==> src/rtl/xf100_exu_wbck_pkg.sv <==
// Shared widths, limits and grant encoding for the EXU write-back stage.
// Widths default to the core values: 32-bit data, 5-bit register index.
package xf100_exu_wbck_pkg;

  localparam int WBCK_XLEN       = 32;
  localparam int WBCK_RFIDX_W    = 5;
  localparam int WBCK_STARVE_MAX = 4;

  localparam int STARVE_W = 4;

  typedef enum logic [1:0] {
    GNT_NONE = 2'd0,
    GNT_ALU  = 2'd1,
    GNT_LSU  = 2'd2
  } grant_e;

endpackage

==> src/rtl/xf100_wbck_arb.sv <==
// 2-way write-back arbiter: LSU priority, ALU forced through after STARVE_MAX lost conflicts.
// Grants are combinational (0 cycles); no grant while rst or hold is high.
module xf100_wbck_arb
  import xf100_exu_wbck_pkg::*;
#(
  parameter int STARVE_MAX = WBCK_STARVE_MAX
) (
  input  logic clk,
  input  logic rst,
  input  logic i_hold,
  input  logic i_alu_vld,
  input  logic i_lsu_vld,
  output logic o_grant_alu,
  output logic o_grant_lsu
);

  logic [STARVE_W-1:0] r_starve_cnt;
  logic [STARVE_W-1:0] w_starve_nxt;
  grant_e              w_gnt;

  always_comb begin
    w_gnt        = GNT_NONE;
    w_starve_nxt = r_starve_cnt;
    if (!rst && !i_hold) begin
      if (i_alu_vld && i_lsu_vld) begin
        // Counter only advances on real conflicts; LSU-alone cycles leave it untouched.
        if (r_starve_cnt < STARVE_W'(STARVE_MAX)) begin
          w_gnt        = GNT_LSU;
          w_starve_nxt = r_starve_cnt + STARVE_W'(1);
        end else begin
          w_gnt        = GNT_ALU;
          w_starve_nxt = '0;
        end
      end else if (i_lsu_vld) begin
        w_gnt = GNT_LSU;
      end else if (i_alu_vld) begin
        w_gnt        = GNT_ALU;
        w_starve_nxt = '0;
      end
    end
  end

  always_ff @(posedge clk) begin
    if (rst) begin
      r_starve_cnt <= '0;
    end else begin
      r_starve_cnt <= w_starve_nxt;
    end
  end

  assign o_grant_alu = (w_gnt == GNT_ALU);
  assign o_grant_lsu = (w_gnt == GNT_LSU);

endmodule

==> src/rtl/xf100_exu_wbck.sv <==
// EXU write-back: arbitrates ALU/LSU results into one registered regfile write, 1 cycle accept-to-write.
// Hold freezes the stage and drops both readys; XF100_WBCK_BYPASS_EN adds forwarding outputs.
module xf100_exu_wbck
  import xf100_exu_wbck_pkg::*;
#(
  parameter int XLEN       = WBCK_XLEN,
  parameter int RFIDX_W    = WBCK_RFIDX_W,
  parameter int STARVE_MAX = WBCK_STARVE_MAX
) (
  input  logic               clk,
  input  logic               rst,
  input  logic               wbck_i_hold,
  input  logic               alu_i_wbck_valid,
  output logic               alu_o_wbck_ready,
  input  logic [XLEN-1:0]    alu_i_wbck_data,
  input  logic [RFIDX_W-1:0] alu_i_wbck_rdidx,
  input  logic               lsu_i_wbck_valid,
  output logic               lsu_o_wbck_ready,
  input  logic [XLEN-1:0]    lsu_i_wbck_data,
  input  logic [RFIDX_W-1:0] lsu_i_wbck_rdidx,
  output logic               rf_o_wr_en,
  output logic [XLEN-1:0]    rf_o_wr_data,
  output logic [RFIDX_W-1:0] rf_o_wr_rdidx,
  output logic               wbck_o_busy
`ifdef XF100_WBCK_BYPASS_EN
  ,
  output logic               wbck_o_byp_valid,
  output logic [RFIDX_W-1:0] wbck_o_byp_rdidx,
  output logic [XLEN-1:0]    wbck_o_byp_data
`endif
);

  logic               w_grant_alu;
  logic               w_grant_lsu;
  logic               r_wb_vld;
  logic [XLEN-1:0]    r_wb_data;
  logic [RFIDX_W-1:0] r_wb_idx;

  xf100_wbck_arb #(
    .STARVE_MAX (STARVE_MAX)
  ) u_arb (
    .clk         (clk),
    .rst         (rst),
    .i_hold      (wbck_i_hold),
    .i_alu_vld   (alu_i_wbck_valid),
    .i_lsu_vld   (lsu_i_wbck_valid),
    .o_grant_alu (w_grant_alu),
    .o_grant_lsu (w_grant_lsu)
  );

  assign alu_o_wbck_ready = w_grant_alu;
  assign lsu_o_wbck_ready = w_grant_lsu;

  always_ff @(posedge clk) begin
    if (rst) begin
      r_wb_vld  <= 1'b0;
      r_wb_data <= '0;
      r_wb_idx  <= '0;
    end else if (!wbck_i_hold) begin
      r_wb_vld <= w_grant_alu | w_grant_lsu;
      if (w_grant_alu) begin
        r_wb_data <= alu_i_wbck_data;
        r_wb_idx  <= alu_i_wbck_rdidx;
      end else if (w_grant_lsu) begin
        r_wb_data <= lsu_i_wbck_data;
        r_wb_idx  <= lsu_i_wbck_rdidx;
      end
    end
  end

  // rst gates the enable so a pending write is dropped rather than issued during reset.
  assign rf_o_wr_en    = r_wb_vld & ~wbck_i_hold & ~rst & (|r_wb_idx);
  assign rf_o_wr_data  = r_wb_data;
  assign rf_o_wr_rdidx = r_wb_idx;
  assign wbck_o_busy   = r_wb_vld;

`ifdef XF100_WBCK_BYPASS_EN
  assign wbck_o_byp_valid = rf_o_wr_en;
  assign wbck_o_byp_rdidx = rf_o_wr_rdidx;
  assign wbck_o_byp_data  = rf_o_wr_data;
`endif

endmodule

==> config.mk <==
export PLATFORM = asap7
export DESIGN_NAME = xf100_exu_wbck
export DESIGN_NICKNAME = d
export VERILOG_FILES = /design/src/rtl/xf100_exu_wbck_pkg.sv /design/src/rtl/xf100_wbck_arb.sv /design/src/rtl/xf100_exu_wbck.sv
export SDC_FILE = /design/constraint.sdc
export NUM_CORES = 1
export LEC_CHECK = 0
export BUFFER_PORTS_ARGS = -buffer_cell BUFx2_ASAP7_75t_R
export CORE_MARGIN = 2.5
export CORE_UTILIZATION = 30
export CORNER = TC
export DETAILED_ROUTE_END_ITERATION = 6
export PLACE_DENSITY = 0.54
export RECOVER_POWER = 100
export SLEW_MARGIN = 20
export SYNTH_ARGS = -nofsm -noshare
export SYNTH_HDL_FRONTEND = slang
export SYNTH_HIERARCHICAL = 1
export SYNTH_MINIMUM_KEEP_SIZE = 0
export SYNTH_SLANG_ARGS = --single-unit
==> constraint.sdc <==
# times in ps, capacitances in fF
create_clock -name clk -period 250 [get_ports clk]
set_input_delay 12.5 -clock clk [delete_from_list [all_inputs] [get_ports clk]]
set_output_delay 12.5 -clock clk [all_outputs]
set_load 1 [all_outputs]
==> impl_results.md, run 1 <==
- Number of global-route vias before repair: 2,824
- Setup Crit Path Kind: reg -> reg
- Core Footprint: 102 µm²
- Final setup fails: 0
- Distinct cells, synth: 21
- Pins over their slew limit: 0
- Post-route clock period utilization: 0.994
- Residual DRC: 0
- Most frequent cell after synthesis: INVx1
- Final min period: 248 ps
- Hold Slack: 2.58 ps
- Clk sinks: 41
- RSZ-0062 raised after global routing: yes
- Total power: 0.476 mW
- 1st-iter DRT viols: 55
- Placed wire-length estimate: 713 µm
- Vias per cell: 5.29
- Max Fanout on Critical Path: 15
- First-pass GRT wire length: 1410 µm
- Peak supply drop: 0.00348 V
- Max Fclk: 4.03 GHz
- Final worst slack: 1.57 ps
- Worst-path clk slew: 41 ps
- DR WL M4: 139 µm
- Sequential share of the synthesized area: 0.372
- FF/Latch Area: 12.0 µm²
- Crit start category: flop
- Crit end category: flop
- Top cells by count, synth: 83 x INVx1, 41 x DFFHQNx1, 38 x NAND2x1, 38 x OA21x2, 37 x OAI22x1
- GPL Wtd Cong: 0.504
- Synth Cell Area: 32.1 µm²
- Hold path start: lsu_i_wbck_data[8]
- DR WL M3: 382 µm
- Die area: 235 µm²
- Largest net degree at the start of global routing: 39
- Post-route insts no fill: 563
- Syn Area/Cell: 0.118 µm²
- DR top layer: M5
- Top cells by area, synth: DFFHQNx1 37%, OAI22x1 17%, OA21x2 12%, INVx1 11%, NAND2x1 10%
- CTS tree: built
- Total gr overflow: 0
- Filler instances: 603
- TritonRoute pass-1 iters: 2
- Io pins: 120
- YS warnings: 33
- Hold/Removal Path Class: in -> reg
- Worst r2r src: u_arb/r_starve_cnt[2]
- Power Density: 9380 nW/µm²
- Asr flop ratio synth: 0
- Count of state elements after synthesis: 41
- Initial Util: 0.313
- Req. time, crit path: 291 ps
- Die Ht: 15.3 µm
- Worst-Skew Late Latency: 55 ps
- CTS Buffer Depth: 2
- Slew @ Worst Pin: 76.7 ps
- Yosys top cell area share: 0.372
- Arr. time, crit path: 289 ps
- Dpl cells: 456
- Htree depth: 2
- Via count of the routed design: 2,980
- P_leak: 46.8 nW
- Final Hold Fails: 0
- DR WL/cell: 1.70 µm
- Nets: 567
- Share of layout cells above drive strength 1: 0.566
- Die Span X: 15.3 µm
- Status: complete, no violations
- Critical path startpoint: u_arb/r_starve_cnt[2]
- Synth area leader: DFFHQNx1
- Synth Net Count: 351
- Clock root buffer: BUFx2
- IO buf count: 119
- M2 wire length: 324 µm
- Max_slew headroom: 0.760
- Gate Count Post-Synth: 272
- GRT Util Overall: 0.0472
- Placement Setup Slack: 5.73 ps
- Footprint of the multi-input gates: 14.6 µm²
- Area grow syn2layout: 58.2%
- # diodes: 0
- Setup Skew: 5.13 ps
- Routed Antenna Nets: 0
- Final wirelength: 956 µm
- Post-route setup TNS: 0 ps
- Num CTS Buffers: 5
- Rows: 37
- Max-capacitance violation count: 0
- Ys flop type: DFFHQNx1
placed cells by master, fill, tap and decap left out:
cell / Yosys / routed
BUFx3: 4 / 3
AO32x1: 1 / 1
OR4x1: 2 / 2
NOR2x2: 0 / 1
OR3x1: 2 / 2
NAND2x1: 38 / 37
AOI21x1: 1 / 1
BUFx16f: 0 / 1
BUFx2: 5 / 220
BUFx10: 0 / 3
BUFx6f: 1 / 3
AO33x2: 1 / 1
OA21x2: 38 / 38
NOR2x1: 4 / 3
OA211x2: 2 / 2
OAI21x1: 1 / 1
OAI22x1: 37 / 37
BUFx24: 0 / 1
AND5x1: 1 / 1
INVx1: 83 / 83
NAND2x2: 0 / 1
BUFx5: 0 / 1
BUFx8: 0 / 1
AND2x2: 1 / 1
DFFHQNx1: 41 / 41
AND3x1: 3 / 3
power breakdown:
part	leakage, nW	switching, mW	internal [mW]
logic	36.1	0.0454	0.0660
clock network	1.67	0.0655	0.0933
registers	9.04	0.00458	0.201
metal layers:
layer / global-route usage / vias up
M1: - / 1285
M5: 0.0284 / 0
M3: 0.0817 / 165
M2: 0.0900 / 1459
M7: 0 / -
M6: 0 / 0
M4: 0.0347 / 71
worst max-delay path: stages, from the launching register on:
cell	delay [ps]
DFFHQNx1	61
BUFx3	22
OA211x2	31
NOR2x1	16
OR3x1	37
BUFx5	37
OAI22x1	23
sequential cells by signal, summed over array words and instances (netlist names):
signal	flops
u_arb/r_starve_cnt	3
wbck_o_busy	1
rf_o_wr_data	32
rf_o_wr_rdidx	5
layout make-up:
cell class                 instances  area share
sequential                        41       0.235
clock buffer                       8      0.0238
multi-input combinational        132       0.288
timing repair buffer             225       0.339
inverter                          83      0.0715
tap                               74      0.0425
cells by family after synthesis:
family                 Yosys count  share of synthesized area
buffers and inverters           99                      0.175
AO/OA/AOI/OAI                   81                      0.312
AND/OR/NAND/NOR                 51                      0.141
flip-flops                      41                      0.372
path summary, 6_finish.rpt:
kind                           end  slack (ps)  depth (start not counted)
hold / removal     rf_o_wr_data[8]           3                          5
setup / recovery  rf_o_wr_data[11]           2                          6
hold reg to reg   rf_o_wr_data[30]          50                          1
setup reg to reg  rf_o_wr_data[11]           2                          6
stage by stage:
step | utilization | area, µm²
CTS | 0.486 | 49.8
finish | 0.495 | 50.8
global placement | 0.408 | 41.8
floorplan | - | 32.1
global route | 0.495 | 50.8
detailed placement | 0.408 | 41.8
what timing repair did:
action,in CTS,in global routing
setup endpoints to repair,8,25
hold endpoints to repair,39,12
resized for setup,5,5
pin swaps,0,3
gates cloned,1,0
setup buffers,1,0
hold buffers,85,12
(Power assumes the default switching activity.)
==> run 2, diff against run 1 <==
ABC_AREA = 1   (was not set)
PLACE_DENSITY = 0.52   (was 0.54)
==> impl_results.md, run 2 <==
- Final Hold Fails: 0 (unchanged)
- Largest net degree at the start of global routing: 25 (was 39)
- Max Fclk: 4.12 GHz (was 4.03 GHz)
- Via count of the routed design: 3,347 (was 2,980)
- Power Density: 7630 nW/µm² (was 9380 nW/µm²)
- Crit start category: flop (unchanged)
- Peak supply drop: 0.00220 V (was 0.00348 V)
- Max-capacitance violation count: 0 (unchanged)
- # diodes: 0 (unchanged)
- DR WL/cell: 1.70 µm (about the same)
- Io pins: 120 (unchanged)
- Setup Skew: 2.80 ps (was 5.13 ps)
- Placed wire-length estimate: 875 µm (was 713 µm)
- Synth area leader: DFFHQNx1 (unchanged)
- Die Span X: 16.9 µm (was 15.3 µm)
- Req. time, crit path: 295 ps (was 291 ps)
- RSZ-0062 raised after global routing: yes (unchanged)
- Die Ht: 16.9 µm (was 15.3 µm)
- P_leak: 54.5 nW (was 46.8 nW)
- Filler instances: 730 (was 603)
- IO buf count: 119 (unchanged)
- Setup Crit Path Kind: reg -> reg (unchanged)
- Core Footprint: 137 µm² (was 102 µm²)
- 1st-iter DRT viols: 25 (was 55)
- Final setup fails: 0 (unchanged)
- Hold/Removal Path Class: in -> reg (unchanged)
- CTS tree: built (unchanged)
- Top cells by area, synth: DFFHQNx1 28%, NAND2x1 23%, OAI21x1 11%, NOR2x2 11%, NOR2x1 10% (was DFFHQNx1 37%, OAI22x1 17%, OA21x2 12%, INVx1 11%, NAND2x1 10%)
- Total power: 0.456 mW (was 0.476 mW)
- Commonest non-fill, non-tap cell in the layout: BUFx2 (unchanged)
- Initial Util: 0.309 (was 0.313)
- Status: complete, no violations (unchanged)
- Sequential share of the synthesized area: 0.282 (was 0.372)
- Synth Cell Area: 42.4 µm² (was 32.1 µm²)
- Max Fanout on Critical Path: 17 (was 15)
- Nets: 645 (was 567)
- Residual DRC: 0 (unchanged)
- Ys flop type: DFFHQNx1 (unchanged)
- Clk sinks: 41 (unchanged)
- Crit end category: flop (unchanged)
- Total gr overflow: 0 (unchanged)
- Routed Antenna Nets: 0 (unchanged)
- Count of state elements after synthesis: 41 (unchanged)
- Share of layout cells above drive strength 1: 0.479 (was 0.566)
- Worst-Skew Late Latency: 56 ps (was 55 ps)
- Die area: 285 µm² (was 235 µm²)
- GPL Wtd Cong: 0.520 (was 0.504)
- Worst-path clk slew: 23 ps (was 41 ps)
- YS warnings: 33 (unchanged)
- Distinct cells, synth: 22 (was 21)
- Most frequent cells in the layout: 200 x BUFx2, 114 x NAND2x1, 48 x NOR2x1, 43 x INVx1, 41 x DFFHQNx1 (was 220 x BUFx2, 83 x INVx1, 41 x DFFHQNx1, 38 x OA21x2)
- Pins over their slew limit: 0 (unchanged)
- Synth Net Count: 435 (was 351)
- Post-route clock period utilization: 0.970 (was 0.994)
- Arr. time, crit path: 288 ps (was 289 ps)
- Max_slew headroom: 0.827 (was 0.760)
- Slew @ Worst Pin: 55.4 ps (was 76.7 ps)
- Final min period: 242 ps (was 248 ps)
- Worst R2R Setup Slack: 8 ps (was 2 ps)
- Gate Count Post-Synth: 356 (was 272)
- Number of global-route vias before repair: 3,280 (was 2,824)
- Num CTS Buffers: 5 (unchanged)
- Top cells by count, synth: 114 x NAND2x1, 49 x NOR2x1, 45 x INVx1 (was 83 x INVx1, 41 x DFFHQNx1, 38 x NAND2x1, 38 x OA21x2, 37 x OAI22x1)
- Yosys top cell area share: 0.282 (was 0.372)
- TritonRoute pass-1 iters: 4 (was 2)
- Rows: 43 (was 37)
- CTS Buffer Depth: 2 (unchanged)
- Area grow syn2layout: 40.8% (was 58.2%)
- GRT Util Overall: 0.0465 (was 0.0472)
- Asr flop ratio synth: 0 (unchanged)
- First-pass GRT wire length: 1690 µm (was 1410 µm)
- Syn Area/Cell: 0.119 µm² (was 0.118 µm²)
- Final wirelength: 1110 µm (was 956 µm)
- Vias per cell: 5.13 (was 5.29)
- Most frequent cell after synthesis: NAND2x1 (was INVx1)
- Clock root buffer: BUFx4 (was BUFx2)
- Htree depth: 2 (unchanged)
- Final core occ: 0.435 (was 0.495)
- Max reg flops: 32 (unchanged)
run 2: changes by cell type after synthesis, moves of 4 or more:
cell	previous run	this run
BUFx6f	1	9
OAI22x1	37	0
OA21x2	38	1
NAND2x1	38	114
OAI21x1	1	40
NOR2x1	4	49
INVx1	83	45
AOI21x1	1	5
NOR2x2	0	31
run 2: layout make-up:
| cell class | instances | area [µm²] | share of cell area |
|---|---|---|---|
| repair buffers | 223 | 17.4 | 0.291 |
| inverters | 47 | 2.14 | 0.0359 |
| multi-input cells | 248 | 25.1 | 0.420 |
| well taps | 86 | 2.51 | 0.0420 |
| clock buffers | 7 | 0.700 | 0.0117 |
| flip-flops and latches | 41 | 12.0 | 0.200 |
run 2: worst paths after layout:
kind,startpoint,to,cells after the start
hold / removal,alu_i_wbck_data[26],rf_o_wr_data[26],6
hold reg to reg,u_arb/r_starve_cnt[0],u_arb/r_starve_cnt[0],1
setup / recovery,u_arb/r_starve_cnt[2],rf_o_wr_data[27],9
setup reg to reg,u_arb/r_starve_cnt[2],rf_o_wr_data[27],9
run 2: cell families after synthesis:
logic type / count (synthesis) / synth area share
flip-flops: 41 / 0.282
buffers and inverters: 67 / 0.129
AND/OR/NAND/NOR: 200 / 0.459
AO/OA/AOI/OAI: 48 / 0.131
run 2: where the power goes:
| part | internal, mW | leakage, nW | switching [mW] |
|---|---|---|---|
| sequential | 0.206 | 9.09 | 0.00297 |
| clock | 0.0476 | 0.801 | 0.0610 |
| combinational | 0.0674 | 44.6 | 0.0711 |
| total | 0.321 | 54.5 | 0.135 |
run 2: repair_timing:
item | 4_1_cts | 5_1_grt
hold buffers | 80 | 0
hold endpoints to repair | 40 | 0
gates resized for setup | 6 | 3
endpoints found under the setup margin | 1 | 38
setup buffers | 0 | 9
cloned | 0 | 0
run 2: stage by stage:
stage | TNS (ps) | cell area, µm² | hold slack, ps | setup slack, ps | instances
global placement | 0 | 52.1 | 49.7 | 2.02 | 556
detailed placement | -14.0 | 52.1 | 49.9 | -1.58 | 556
global route | -26.4 | 59.7 | 10.6 | -3.92 | 652
floorplan | 0 | 42.5 | 7.21 | 0.798 | 356
CTS | 0 | 58.8 | 9.26 | 2.05 | 643
finish | 0 | 59.7 | 11.0 | 7.53 | 652
run 2: layer usage:
metal / vias up / track usage / wire length (µm)
M3: 148 / 0.0825 / 454
M1: 1473 / - / -
M6: 0 / 0 / 0
M5: 2 / 0.0237 / 93
M2: 1653 / 0.0928 / 428
M4: 71 / 0.0309 / 131
M7: - / 0 / 0
run 2: critical path: stages (launching register included):
cell and delay, ps:
DFFHQNx1 59, NAND2x1 17, INVx2 15, NOR2x2 22, INVx3 20, BUFx6f 31
NAND2x1 15, NAND2x1 15, NOR2x1 16, NOR2x2 13
==> run 3, diff against run 2 <==
CTS_BUF_LIST = BUFx8_ASAP7_75t_R BUFx16f_ASAP7_75t_R   (was not set)
PLACE_DENSITY = not set   (was 0.52)
PLACE_DENSITY_LB_ADDON = 0.2   (was not set)
==> impl_results.md, run 3 (synthesis results as in run 2) <==
- Max Fanout on Critical Path: 6 (was 17)
- Final wirelength: 1070 µm (was 1110 µm)
- Filler instances: 745 (was 730)
- Crit start category: flop (unchanged)
- Max_slew headroom: 0.715 (was 0.827)
- Slowest CP cell: DFFHQNx1 (unchanged)
- Reg2reg end: rf_o_wr_data[1] (was rf_o_wr_data[27])
- Clock power share: 0.309 (was 0.238)
- DR WL/cell: 1.87 µm (was 1.70 µm)
- Power Density: 8780 nW/µm² (was 7630 nW/µm²)
- Most frequent cells in the layout: 121 x BUFx2, 114 x NAND2x1, 48 x NOR2x1, 44 x INVx1, 41 x DFFHQNx1 (was 200 x BUFx2, 114 x NAND2x1, 48 x NOR2x1, 43 x INVx1, 41 x DFFHQNx1)
- Worst-path clk slew: 16 ps (was 23 ps)
- Slew @ Worst Pin: 91.0 ps (was 55.4 ps)
- Share of layout cells above drive strength 1: 0.388 (was 0.479)
- GRT Util Overall: 0.0463 (was 0.0465)
- Io pins: 120 (unchanged)
- Status: complete, no violations (unchanged)
- Post-route insts no fill: 570 (was 652)
- Sw Ratio: 0.281 (was 0.296)
- Number of global-route vias before repair: 3,061 (was 3,280)
- Final setup fails: 0 (unchanged)
- Crit end category: flop (unchanged)
- Setup Crit Path Kind: reg -> reg (unchanged)
- Htree depth: 2 (unchanged)
- Comb pwr share: 0.249 (was 0.304)
- Placed inst area: 52.3 µm² (was 52.1 µm²)
- Final Hold Fails: 0 (unchanged)
- Dpl cells: 558 (was 556)
- Hold path cells: 3 (was 6)
- Largest net degree at the start of global routing: 23 (was 25)
- Reg2Reg Depth: 10 (was 9)
- Rows: 43 (unchanged)
- Post-route cell area: 54.3 µm² (was 59.7 µm²)
- Sequential Power Share: 0.442 (was 0.458)
- Core Footprint: 137 µm² (unchanged)
- Peak supply drop: 0.00300 V (was 0.00220 V)
- Die area: 285 µm² (unchanged)
- Clock root buffer: BUFx8 (was BUFx4)
- Max reg flops: 32 (unchanged)
- TritonRoute pass-1 iters: 2 (was 4)
- IO buf count: 119 (unchanged)
- Die Span X: 16.9 µm (unchanged)
- Clk sinks: 41 (unchanged)
- Die Ht: 16.9 µm (unchanged)
- Final min period: 236 ps (was 242 ps)
- GPL Wtd Cong: 0.524 (was 0.520)
- M2 wire length: 407 µm (was 428 µm)
- P_int: 0.343 mW (was 0.321 mW)
- Initial Util: 0.309 (unchanged)
- Critical path startpoint: u_arb/r_starve_cnt[2] (unchanged)
- Arr. time, crit path: 273 ps (was 288 ps)
- P_leak: 49.6 nW (was 54.5 nW)
- Placement Setup Slack: -5.72 ps (was -1.58 ps)
- Pins over their slew limit: 0 (unchanged)
- Setup Skew: 1.93 ps (was 2.80 ps)
- Via count of the routed design: 3,033 (was 3,347)
- Delay-heaviest family, CP: simple AND/OR/NAND/NOR gates (unchanged)
- Final worst slack: 13.6 ps (was 7.53 ps)
- Area grow syn2layout: 27.9% (was 40.8%)
- Req. time, crit path: 287 ps (was 295 ps)
- DR top layer: M5
- Max-capacitance violation count: 0 (unchanged)
- Most frequent CP cell: NAND2x1 (unchanged)
- Crit-path cells: NAND2x1 > INVx2 > NOR2x2 > INVx4 > BUFx6f > BUFx6f > NAND2x1 > NAND2x1 > NOR2x1 > NOR2x2 (was NAND2x1 > INVx2 > NOR2x2 > INVx3 > BUFx6f > NAND2x1 > NAND2x1 > NOR2x1 > NOR2x2)
- CP peak stage delay: 56 ps (was 59 ps)
- Worst-Skew Late Latency: 48 ps (was 56 ps)
- RSZ-0062 raised after global routing: no (was yes)
- Nets: 563 (was 645)
- Hold/Removal Path Class: in -> reg (unchanged)
- Routed Antenna Nets: 0 (unchanged)
- 1st-iter DRT viols: 21 (was 25)
- Buf/Inv on CP: 4 (was 3)
- Num CTS Buffers: 5 (unchanged)
- DR WL M4: 163 µm (was 131 µm)
- First-pass GRT wire length: 1640 µm (was 1690 µm)
- Switching pwr: 0.134 mW (was 0.135 mW)
- Worst R2R Setup Slack: 14 ps (was 8 ps)
- Placed wire-length estimate: 883 µm (was 875 µm)
- Vias per cell: 5.32 (was 5.13)
- CTS tree: built (unchanged)
- Hold path start: alu_i_wbck_valid (was alu_i_wbck_data[26])
- # diodes: 0 (unchanged)
- Worst Hold Endpoint: u_arb/r_starve_cnt[2] (was rf_o_wr_data[26])
- DR WL M3: 408 µm (was 454 µm)
- Post-route clock period utilization: 0.945 (was 0.970)
- Commonest non-fill, non-tap cell in the layout: BUFx2 (unchanged)
- Max Fclk: 4.23 GHz (was 4.12 GHz)
- Total power: 0.477 mW (was 0.456 mW)
- Total gr overflow: 0 (unchanged)
- Residual DRC: 0 (unchanged)
- CTS Buffer Depth: 2 (unchanged)
- Worst r2r src: u_arb/r_starve_cnt[2] (unchanged)
run 3: through the flow:
| step | setup TNS [ps] | hold WS [ps] | utilization |
|---|---|---|---|
| floorplan | 0 | 7.21 | - |
| global placement | -12.2 | 50.2 | 0.381 |
| detailed placement | -67.1 | 50.5 | 0.381 |
| CTS | 0 | 0.434 | 0.390 |
| global route | 0 | 1.16 | 0.395 |
| finish | 0 | 2.29 | 0.395 |
run 3: worst min-delay path, delay by kind of cell:
family	cells	cell delay (ps)
AO/OA/AOI/OAI	2	31
buffers and inverters	1	20
run 3: how the worst max path moves through the flow:
stage | end | slack [ps] | cells past startpoint
5_1_grt | rf_o_wr_data[1] | 2 | 10
4_1_cts | rf_o_wr_rdidx[0] | 0.9 | 9
6_report | rf_o_wr_data[1] | 14 | 10
3_5_place_dp | rf_o_wr_rdidx[0] | -6 | 9
2_1_floorplan | rf_o_wr_data[28] | 0.8 | 10
3_3_place_gp | rf_o_wr_rdidx[0] | -2 | 9
run 3: cell type report:
cell class / count / area [µm²] / area share
Clock buffer: 6 / 1.05 / 0.0193
Clock inverter: 1 / 0.0437 / 0.000806
Inverter: 47 / 2.16 / 0.0397
Multi-Input combinational cell: 248 / 25.1 / 0.462
Sequential cell: 41 / 12.0 / 0.220
Tap cell: 86 / 2.51 / 0.0462
Timing Repair Buffer: 141 / 11.5 / 0.212
run 3: power groups by stage:
stage | sequential, mW | clock (mW) | combinational (mW)
after detailed placement | 0.217 | 0 | 0.118
after floorplan | 0.217 | 0 | 0.0792
after global routing | 0.211 | 0.158 | 0.127
after global placement | 0.217 | 0 | 0.118
final | 0.211 | 0.147 | 0.119
after CTS | 0.211 | 0.153 | 0.119
run 3: routing by layer:
metal  global-route usage  up-vias
M1                      -     1309
M2                 0.0903     1502
M3                 0.0763      157
M4                 0.0418       65
M5                 0.0227        0
M6                      0        0
M7                      0        -
run 3: repair_timing:
item	in CTS	in global routing
setup buffers	0	4
endpoints found under the setup margin	13	33
hold buffers	1	0
endpoints found under the hold margin	1	0
resized for setup	3	4
